[src/rtl/lcd_pkg.sv]
// Shared definitions for the LCD RGB565 receiver.
//   - default active geometry and lock depth
//   - counter widths for column, row and measurement counters
//   - rgb565_t pixel struct and rx_state_t receiver state enum
package lcd_pkg;

    localparam int H_ACTIVE_DEF    = 480;
    localparam int V_ACTIVE_DEF    = 272;
    localparam int LOCK_FRAMES_DEF = 2;

    localparam int X_W = 9;   // pixel column index
    localparam int Y_W = 9;   // active-line index
    localparam int W_W = 10;  // measured width / height

    typedef struct packed {
        logic [4:0] r;
        logic [5:0] g;
        logic [4:0] b;
    } rgb565_t;

    typedef enum logic [1:0] {
        ST_SEARCH  = 2'd0,
        ST_MEASURE = 2'd1,
        ST_LOCKED  = 2'd2
    } rx_state_t;

endpackage

[src/rtl/lcd_sync_sampler.sv]
// Input register stage for the LCD receiver.
//   clk, rst_n           : pixel clock, async active-low reset
//   lcd_de/hsync/vsync   : raw sync inputs
//   lcd_rgb              : raw pixel data
//   de_q, hsync_q, rgb_q : stage-1 registered copies
//   de_rise, de_fall     : DE edges between stage 1 and stage 2
//   frame_edge           : VSYNC falling between stage 1 and stage 2
module lcd_sync_sampler
    import lcd_pkg::*;
(
    input  logic    clk,
    input  logic    rst_n,
    input  logic    lcd_de,
    input  logic    lcd_hsync,
    input  logic    lcd_vsync,
    input  rgb565_t lcd_rgb,
    output logic    de_q,
    output logic    hsync_q,
    output rgb565_t rgb_q,
    output logic    de_rise,
    output logic    de_fall,
    output logic    frame_edge
);

    logic de_q2;
    logic vsync_q;
    logic vsync_q2;

    // VSYNC stages reset low so a frame edge needs a real high-to-low
    // transition after reset; a frame in progress at reset is ignored.
    always_ff @(posedge clk or negedge rst_n) begin
        if (!rst_n) begin
            de_q     <= 1'b0;
            de_q2    <= 1'b0;
            hsync_q  <= 1'b0;
            vsync_q  <= 1'b0;
            vsync_q2 <= 1'b0;
            rgb_q    <= '0;
        end else begin
            de_q     <= lcd_de;
            de_q2    <= de_q;
            hsync_q  <= lcd_hsync;
            vsync_q  <= lcd_vsync;
            vsync_q2 <= vsync_q;
            rgb_q    <= lcd_rgb;
        end
    end

    always_comb begin
        de_rise    = de_q & ~de_q2;
        de_fall    = ~de_q & de_q2;
        frame_edge = ~vsync_q & vsync_q2;
    end

endmodule

[src/rtl/lcd_rgb_rx.sv]
// LCD RGB565 parallel receiver with geometry measurement and lock detection.
//   PixelClk, nRST            : pixel clock, async active-low reset
//   LCD_DE/HSYNC/VSYNC        : data enable, line sync, frame sync
//   LCD_R/G/B                 : RGB565 pixel data
//   pix_valid/rgb/x/y         : captured pixel stream (only while locked)
//   frame_start               : pulse per frame edge while locked
//   meas_width/meas_height    : last measured line width / frame height
//   locked, err               : lock status, one-cycle loss-of-lock pulse
module lcd_rgb_rx
    import lcd_pkg::*;
#(
    parameter int H_ACTIVE    = H_ACTIVE_DEF,
    parameter int V_ACTIVE    = V_ACTIVE_DEF,
    parameter int LOCK_FRAMES = LOCK_FRAMES_DEF
) (
    input  logic           PixelClk,
    input  logic           nRST,
    input  logic           LCD_DE,
    input  logic           LCD_HSYNC,
    input  logic           LCD_VSYNC,
    input  logic [4:0]     LCD_R,
    input  logic [5:0]     LCD_G,
    input  logic [4:0]     LCD_B,
    output logic           pix_valid,
    output logic [15:0]    pix_rgb,
    output logic [X_W-1:0] pix_x,
    output logic [Y_W-1:0] pix_y,
    output logic           frame_start,
    output logic [W_W-1:0] meas_width,
    output logic [W_W-1:0] meas_height,
    output logic           locked,
    output logic           err
);

    localparam int GC_W = $clog2(LOCK_FRAMES + 2);

    rgb565_t   rgb_in, rgb_q;
    logic      de_q, hsync_q, de_rise, de_fall, frame_edge;
    logic      hsync_unused;
    rx_state_t state, state_nxt;

    logic [X_W-1:0]  x_cnt, x_idx;
    logic [Y_W-1:0]  y_cnt, y_idx;
    logic [W_W-1:0]  w_cnt, h_cnt, h_base;
    logic [GC_W-1:0] good_cnt, good_inc;
    logic            line_bad_seen, line_bad, frame_good, capture;
    logic            err_q, fs_q;

    assign rgb_in       = '{r: LCD_R, g: LCD_G, b: LCD_B};
    assign hsync_unused = hsync_q;

    lcd_sync_sampler u_sampler (
        .clk        (PixelClk),
        .rst_n      (nRST),
        .lcd_de     (LCD_DE),
        .lcd_hsync  (LCD_HSYNC),
        .lcd_vsync  (LCD_VSYNC),
        .lcd_rgb    (rgb_in),
        .de_q       (de_q),
        .hsync_q    (hsync_q),
        .rgb_q      (rgb_q),
        .de_rise    (de_rise),
        .de_fall    (de_fall),
        .frame_edge (frame_edge)
    );

    // Index of the pixel in stage 1: a frame edge clears y before a
    // coincident DE rise uses it, so that pixel is (0,0).
    always_comb begin
        x_idx      = de_rise    ? '0 : x_cnt;
        y_idx      = frame_edge ? '0 : y_cnt;
        h_base     = frame_edge ? '0 : h_cnt;
        line_bad   = de_fall && (w_cnt != W_W'(H_ACTIVE));
        frame_good = !line_bad_seen && (h_cnt == W_W'(V_ACTIVE));
        good_inc   = good_cnt + 1'b1;
        capture    = de_q && (state_nxt == ST_LOCKED);
    end

    // State register
    always_ff @(posedge PixelClk or negedge nRST) begin
        if (!nRST) state <= ST_SEARCH;
        else       state <= state_nxt;
    end

    // Next-state logic
    always_comb begin
        state_nxt = state;
        case (state)
            ST_SEARCH:  if (frame_edge) state_nxt = ST_MEASURE;
            ST_MEASURE: if (frame_edge && frame_good && good_inc == GC_W'(LOCK_FRAMES))
                            state_nxt = ST_LOCKED;
            ST_LOCKED:  if (line_bad) state_nxt = ST_SEARCH;
            default:    state_nxt = ST_SEARCH;
        endcase
    end

    // Output logic
    always_comb begin
        locked      = (state == ST_LOCKED);
        err         = err_q;
        frame_start = fs_q;
    end

    // Geometry counters, good-frame count and captured pixel registers.
    // x_cnt/y_cnt hold the index the next pixel/line will take.
    always_ff @(posedge PixelClk or negedge nRST) begin
        if (!nRST) begin
            x_cnt         <= '0;
            y_cnt         <= '0;
            w_cnt         <= '0;
            h_cnt         <= '0;
            line_bad_seen <= 1'b0;
            good_cnt      <= '0;
            meas_width    <= '0;
            meas_height   <= '0;
            pix_valid     <= 1'b0;
            pix_rgb       <= '0;
            pix_x         <= '0;
            pix_y         <= '0;
            err_q         <= 1'b0;
            fs_q          <= 1'b0;
        end else begin
            if (de_q) begin
                x_cnt <= (x_idx == '1) ? x_idx : x_idx + 1'b1;
                if (de_rise)          w_cnt <= W_W'(1);
                else if (w_cnt != '1) w_cnt <= w_cnt + 1'b1;
            end
            y_cnt <= (de_fall && y_idx  != '1) ? y_idx  + 1'b1 : y_idx;
            h_cnt <= (de_fall && h_base != '1) ? h_base + 1'b1 : h_base;

            if (frame_edge) begin
                meas_height   <= h_cnt;
                line_bad_seen <= 1'b0;
            end
            if (de_fall) begin
                meas_width <= w_cnt;
                if (line_bad) line_bad_seen <= 1'b1;
            end

            if (state != ST_MEASURE) good_cnt <= '0;
            else if (frame_edge)     good_cnt <= frame_good ? good_inc : '0;

            pix_valid <= capture;
            if (capture) begin
                pix_rgb <= rgb_q;
                pix_x   <= x_idx;
                pix_y   <= y_idx;
            end

            err_q <= (state == ST_LOCKED) && (state_nxt == ST_SEARCH);
            fs_q  <= frame_edge && (state_nxt == ST_LOCKED);
        end
    end

endmodule

[config.mk]
export PLATFORM = asap7
export DESIGN_NAME = lcd_rgb_rx
export DESIGN_NICKNAME = d
export VERILOG_FILES = /design/src/rtl/lcd_pkg.sv /design/src/rtl/lcd_sync_sampler.sv /design/src/rtl/lcd_rgb_rx.sv
export SDC_FILE = /design/constraint.sdc
export NUM_CORES = 1
export LEC_CHECK = 0
export BUFFER_PORTS_ARGS = -buffer_cell BUFx3_ASAP7_75t_R
export CAP_MARGIN = 25
export CORE_UTILIZATION = 63
export CORNER = WC
export CTS_CLUSTER_DIAMETER = 25
export DETAILED_ROUTE_END_ITERATION = 16
export GPL_TIMING_DRIVEN = 0
export PLACE_DENSITY = 0.87
export REMOVE_ABC_BUFFERS = 1
export SETUP_SLACK_MARGIN = 40.0
export SYNTH_ARGS = -nofsm -noshare
export SYNTH_HDL_FRONTEND = slang
export SYNTH_SLANG_ARGS = --single-unit
[constraint.sdc]
# times in ps, capacitances in fF
create_clock -name PixelClk -period 1080 [get_ports PixelClk]
set_input_delay 162 -clock PixelClk [delete_from_list [all_inputs] [get_ports PixelClk]]
set_output_delay 162 -clock PixelClk [all_outputs]
set_load 2 [all_outputs]
==> results by group, run 1 <==
Yosys
  – Top post-synthesis cells by area: DFFASRHQNx1, INVx1, OA21x2
  – Sequential element share of the synthesized area: 53.9%
  – Mapped Cells: 545
  – Area leader, netlist: DFFASRHQNx1
  – Post-synthesis async set-or-reset flop share: 100%
  – Yosys warning total: 1
  – Mean Syn Cell Area: 0.155 µm²
  – Synth unique cells: 38
  – #FFs+latches synth: 120
  – Post-synth top area share: 53.9%
  – Leading register cell type out of synthesis: DFFASRHQNx1
  – Mapped Area: 84.5 µm²

Placement
  – Port buffer count: 77
  – Placed wire-length estimate: 1.06 mm
  – Placer Congestion: 0.548
  – Worst slack, placed: 365 ps

Worst setup path
  – Critical-path top delay cell: DFFASRHQNx1
  – R2r setup slk: 355 ps
  – Crit-path cells: INVx1 -> NAND2x1 -> AO32x1
  – Critical path endpoint category: flop
  – Bufs and invs on worst path: 1
  – Data arrival time at the worst-slack endpoint: 811 ps
  – Critical path type: reg -> reg
  – FF-to-FF Start: u_sampler.de_q$_DFF_PN0_
  – Worst Path Required: 1166 ps
  – Crit-path max cell delay: 207 ps
  – Reg2reg path depth: 3
  – Crit path max fanout: 25
  – Crit path launch type: flop
  – Critical Path Start: u_sampler.de_q$_DFF_PN0_
  – R2R Path End: pix_y[5]$_DFFE_PN0P_
  – Crit path max-delay family: flip-flops
  – Critical Path Stages: 3

Floorplan
  – Die height: 13.6 µm
  – Initial Utilization: 64.8%
  – IO Pins: 79
  – Core area: 130 µm²
  – Die width: 13.6 µm
  – Die ar.: 184 µm²
  – Number of cell rows: 42

Drt
  – Vias per cell: 6.88
  – Drt wl/cell: 1.85 µm
  – Detailed-route DRC error count: 0
  – Drt first-iter violations: 187
  – TritonRoute pass-1 iters: 4
  – Drt total wl: 1.52 mm
  – Antenna Violating Nets Remaining: 0
  – Via count: 5653

Status
  – Status: complete, no violations

Min path
  – HP Class: in -> reg
  – HP Start: LCD_DE
  – Hold-critical path endpoint: u_sampler.de_q$_DFF_PN0_
  – Hold Crit Depth: 1

STA
  – Fmax: 1.38 GHz
  – Final Slew Violations: 0
  – Slew margin rel.: 7.60%
  – Setup_tns: 0 ps
  – Crit path time final: 725 ps
  – Worst Max-Slew Pin Slew: 296 ps
  – Final Cycle Share: 67.1%
  – Clk_skew: 7.55 ps
  – Final hold violation count: 0
  – Final setup vio count: 0
  – RSZ-0062 raised after global routing: no
  – Setup WS post-layout: 355 ps

Finish
  – Ant diodes: 0
  – Share of cells above drive strength 1: 27.1%
  – Layout net count: 746
  – Storage element area: 45.5 µm²
  – Fill cells: 601
  – Fin util: 77.8%
  – Layout area overhead: 20.2%
  – Area of the multi-input gates: 31.4 µm²

Clock tree
  – TritonCTS sink count: 120
  – Post-CTS sizing: 0
  – Setup Fix Bufs, Post-CTS: 0
  – CTS Buf Count: 17
  – Clk buf depth: 2
  – Worst-path clk slew: 21 ps
  – H-tree depth: 4
  – Root Buffer: BUFx4
  – Hold buffer count at cts: 0
  – Clock Latency Late Sink: 122 ps
  – CTS tree: built

GRT
  – Global-route wire length before repair: 2.53 mm
  – Final global-route overflow total: 0
  – Vias in the first global route: 5382
  – Largest net degree at the start of global routing: 47
  – Total track usage: 10.8%

Power and ir drop
  – Leak pwr: 1.09 µW
  – Pwr dens: 2250 nW/µm²
  – Worst vdd ir: 1.24 mV
  – Final Power: 229 µW

Run
  – Max Cap Viol: 0
per-stage QoR:
step / instances / area [µm²] / hold WS (ps)
CTS: 822 / 101 / 34.7
global route: 822 / 101 / 29.3
floorplan: 627 / 86.2 / 74.7
finish: 822 / 101 / 37.4
detailed placement: 790 / 96.2 / 76.0
global placement: 788 / 95.4 / 74.8
placed cells by master, fill, tap and decap left out, drive strengths merged, types with 12 or more instances in the layout:
master / n
DFFASRHQN: 120
TIEHI: 120
BUF: 107
INV: 95
OA21: 33
AND3: 32
OR3: 28
AOI21: 26
AND2: 24
NAND2: 24
AO21: 19
NOR2: 16
OAI22: 12
final cells by class:
cell class | instances | share of cell area (%)
tie cells | 120 | 5.17
multi-input cells | 296 | 31.0
repair buffers | 79 | 7.41
clock buffers | 28 | 4.93
well taps | 84 | 2.41
flip-flops and latches | 120 | 44.8
inverters | 91 | 3.96
clock inverters | 4 | 0.316
power by group:
group / switching [µW] / total (µW) / internal (µW)
sequential: 5.83 / 82.7 / 76.6
clock: 40.0 / 115 / 74.4
combinational: 16.2 / 31.3 / 14.4
total: 62.0 / 229 / 165
worst max path at each step:
stage               slack [ps]                    to
finish                     355  pix_y[5]$_DFFE_PN0P_
floorplan                  453  pix_y[1]$_DFFE_PN0P_
global placement           373  pix_y[4]$_DFFE_PN0P_
global route               324  pix_y[5]$_DFFE_PN0P_
CTS                        364  pix_y[3]$_DFFE_PN0P_
detailed placement         365  pix_y[5]$_DFFE_PN0P_
synthesized netlist by cell type (4+ instances only):
master / number
OAI22x1: 12
INVx1: 88
NOR2x1: 16
OR3x1: 28
BUFx3: 6
AND3x1: 32
XNOR2x2: 8
AND2x2: 24
OR4x1: 8
BUFx2: 26
NAND2x1: 24
OAI21x1: 8
OR2x2: 5
DFFASRHQNx1: 120
AND5x1: 4
AND4x1: 8
AO21x1: 19
OA211x2: 7
AOI21x1: 26
OR5x1: 7
AO32x1: 5
OA21x2: 33
sequential cells by signal, indices dropped and copies added, names as in the netlist:
signal / cells
u_sampler.vsync_q: 1
h_cnt: 10
line_bad_seen: 1
good_cnt: 2
u_sampler.vsync_q2: 1
u_sampler.rgb_q: 16
pix_x: 9
pix_rgb: 16
pix_valid: 1
u_sampler.de_q: 1
state: 2
x_cnt: 9
meas_width: 10
u_sampler.de_q2: 1
frame_start: 1
err: 1
meas_height: 10
pix_y: 9
w_cnt: 10
y_cnt: 9
routing by layer:
metal / up-vias / track usage (%) / routed length [µm]
M1: 2060 / - / -
M2: 3152 / 22.5 / 493
M3: 366 / 23.0 / 826
M4: 75 / 3.16 / 136
M5: 0 / 4.23 / 63
M6: 0 / 0 / 0
M7: - / 0 / 0
logic make-up (layout without fill, tap and decap cells):
group / count (synthesis) / in the layout / share of synthesized area [%]
simple gates: 161 / 161 / 17.8
other cells: 1 / 120 / 0.0518
flops: 120 / 120 / 53.9
compound gates: 126 / 126 / 17.7
xor+xnor: 9 / 9 / 1.71
buf+inv: 128 / 202 / 8.87
Note: power is estimated with default switching activity, not from simulation.
==> inputs of run 2 (changes only) <==
CORE_UTILIZATION = 59   (was 63)
PLACE_DENSITY = 0.82   (was 0.87)
clock period = 690 ps   (was 1080 ps; I/O delays follow)
==> results by group, run 2 (synthesized netlist as in run 1, its figures left out) <==
Finish
  – Fin util: 74.1% (-3.7 points)
  – Layout net count: 785 (+5.2%)
  – Share of cells above drive strength 1: 30.9% (+3.8 points)
  – Top Registers: pix_rgb (16), u_sampler.rgb_q (16)
  – Most frequent cells in the layout: DFFASRHQNx1, TIEHIx1, INVx1
  – Fin area: 105 µm² (+3.5%)
  – Layout Cells excl Fill: 864 (+5.1%)
  – Ant diodes: 0 (unchanged)
  – Layout area overhead: 24.4%

Worst setup path
  – Crit path launch type: flop
  – Critical path endpoint category: flop
  – FF-to-FF Start: u_sampler.de_q2$_DFF_PN0_
  – Critical path type: reg -> reg
  – Critical-path top delay cell: DFFASRHQNx1
  – R2r setup slk: 63 ps (-293 ps)
  – Data arrival time at the worst-slack endpoint: 715 ps (-96 ps)
  – R2R Path End: y_cnt[5]$_DFF_PN0_
  – Crit path max fanout: 24 (-4.0%)
  – Reg2reg path depth: 5 (+2)
  – Crit path max-delay family: flip-flops
  – Critical Path Stages: 5 (+2)
  – Crit-path cells: INVx2 -> AND2x2 -> OA31x2 -> AND5x1 -> XNOR2x2
  – Bufs and invs on worst path: 1 (unchanged)
  – Crit-path max cell delay: 195 ps (-12 ps)
  – Worst Path Required: 778 ps (-388 ps)

Drt
  – TritonRoute pass-1 iters: 4 (unchanged)
  – Vias per cell: 6.76 (-1.7%)
  – Antenna Violating Nets Remaining: 0 (unchanged)
  – Drt first-iter violations: 160 (-14%)
  – Detailed-route DRC error count: 0 (unchanged)
  – Drt total wl: 1.62 mm (+6.6%)
  – Via count: 5840 (+3.3%)
  – Drt wl/cell: 1.88 µm (+1.5%)

Floorplan
  – Die height: 14.0 µm (+2.8%)
  – IO Pins: 79 (unchanged)
  – Number of cell rows: 44 (+4.8%)
  – Die width: 14.0 µm (+2.8%)
  – Initial Utilization: 59.6% (-5.2 points)
  – Core area: 142 µm² (+8.7%)
  – Die ar.: 195 µm² (+5.8%)

STA
  – Final Slew Violations: 0 (unchanged)
  – Clk_skew: 7.25 ps (-0.307 ps)
  – Setup_tns: 0 ps (unchanged)
  – Crit path time final: 627 ps (-97.3 ps)
  – Worst Max-Slew Pin Slew: 283 ps (-12.8 ps)
  – Fmax: 1.59 GHz (+16%)
  – Final Cycle Share: 90.9% (+24 points)
  – Final setup vio count: 0 (unchanged)
  – Slew margin rel.: 11.6% (+4.0 points)
  – Hold WS: 10.6 ps (-26.8 ps)
  – RSZ-0062 raised after global routing: no
  – Final hold violation count: 0 (unchanged)

Clock tree
  – TritonCTS sink count: 120 (unchanged)
  – H-tree depth: 4 (unchanged)
  – CTS tree: built
  – Clk buf depth: 2 (unchanged)
  – Clock Latency Late Sink: 122 ps (about the same)
  – CTS Buf Count: 17 (unchanged)
  – Root Buffer: BUFx4
  – Worst-path clk slew: 21 ps (about the same)

Min path
  – HP Class: in -> async

Placement
  – Placer Congestion: 0.543 (-0.84%)
  – Placed wire-length estimate: 1.03 mm (-2.9%)
  – Placed Cells incl. Taps: 794 (+0.51%)
  – Port buffer count: 77 (unchanged)
  – Post-DP Area: 96.4 µm² (+0.24%)

Power and ir drop
  – Pwr dens: 3510 nW/µm² (+56%)
  – Leak pwr: 1.14 µW (+4.9%)
  – Worst vdd ir: 1.74 mV (+41%)

GRT
  – Global-route wire length before repair: 2.52 mm (-0.24%)
  – Final global-route overflow total: 0 (unchanged)
  – Largest net degree at the start of global routing: 51 (+8.5%)
  – Total track usage: 10.1% (-0.65 points)
  – Vias in the first global route: 5419 (+0.69%)

Status
  – Status: complete, no violations

Run
  – Max Cap Viol: 0 (unchanged)
==> run 2: layer usage <==
layer	vias to the layer above	track usage, %	wire length, µm
M6	0	0	0
M2	3246	21.0	512
M5	0	3.41	51
M7	-	0	0
M4	66	3.53	168
M3	389	21.6	888
M1	2139	-	-
==> run 2: worst register-to-register path: stages (launching register included) <==
cell         delay (ps)
DFFASRHQNx1         195
INVx2                82
AND2x2              114
OA31x2               93
AND5x1               70
XNOR2x2              39
==> run 2: timing repair <==
item                                    in CTS  in global routing
resized for setup                            3                  0
setup buffers                                0                  1
hold buffers                                19                 18
hold endpoints to repair                    40                 18
endpoints found under the setup margin      46                  4
pin swaps                                    1                  0
cloned                                       1                  0
==> run 2: area by class of cell <==
cell class,instances,area (µm²)
clock buffer,28,5.37
timing repair buffer,117,10.5
clock inverter,3,0.233
sequential,120,45.5
tap,88,2.57
tie,120,5.25
inverter,91,4.04
fill,682,36.7
multi-input combinational,297,31.7
==> run 2: worst max-delay path by stage <==
stage,slack (ps),start,to
3_3_place_gp,-20,u_sampler.vsync_q2$_DFF_PN0_,pix_y[4]$_DFFE_PN0P_
3_5_place_dp,-24,u_sampler.de_q$_DFF_PN0_,pix_y[0]$_DFFE_PN0P_
2_1_floorplan,63,u_sampler.vsync_q2$_DFF_PN0_,pix_y[1]$_DFFE_PN0P_
4_1_cts,41,u_sampler.de_q$_DFF_PN0_,x_cnt[8]$_DFFE_PN0P_
5_1_grt,47,u_sampler.de_q2$_DFF_PN0_,pix_x[6]$_DFFE_PN0P_
6_report,63,u_sampler.de_q2$_DFF_PN0_,y_cnt[5]$_DFF_PN0_
==> run 2: report_power, final <==
part	internal, µW	switching, µW
Sequential	120	8.89
Clock	126	62.0
Combinational	24.8	26.6
Total	271	97.5
==> run 2: per-stage QoR <==
step / setup slack [ps] / total power, µW
after detailed placement: -23.7 / 180
after global placement: -19.9 / 178
after CTS: 40.8 / 369
after global routing: 46.8 / 380
after floorplan: 62.8 / 163
final: 62.8 / 369
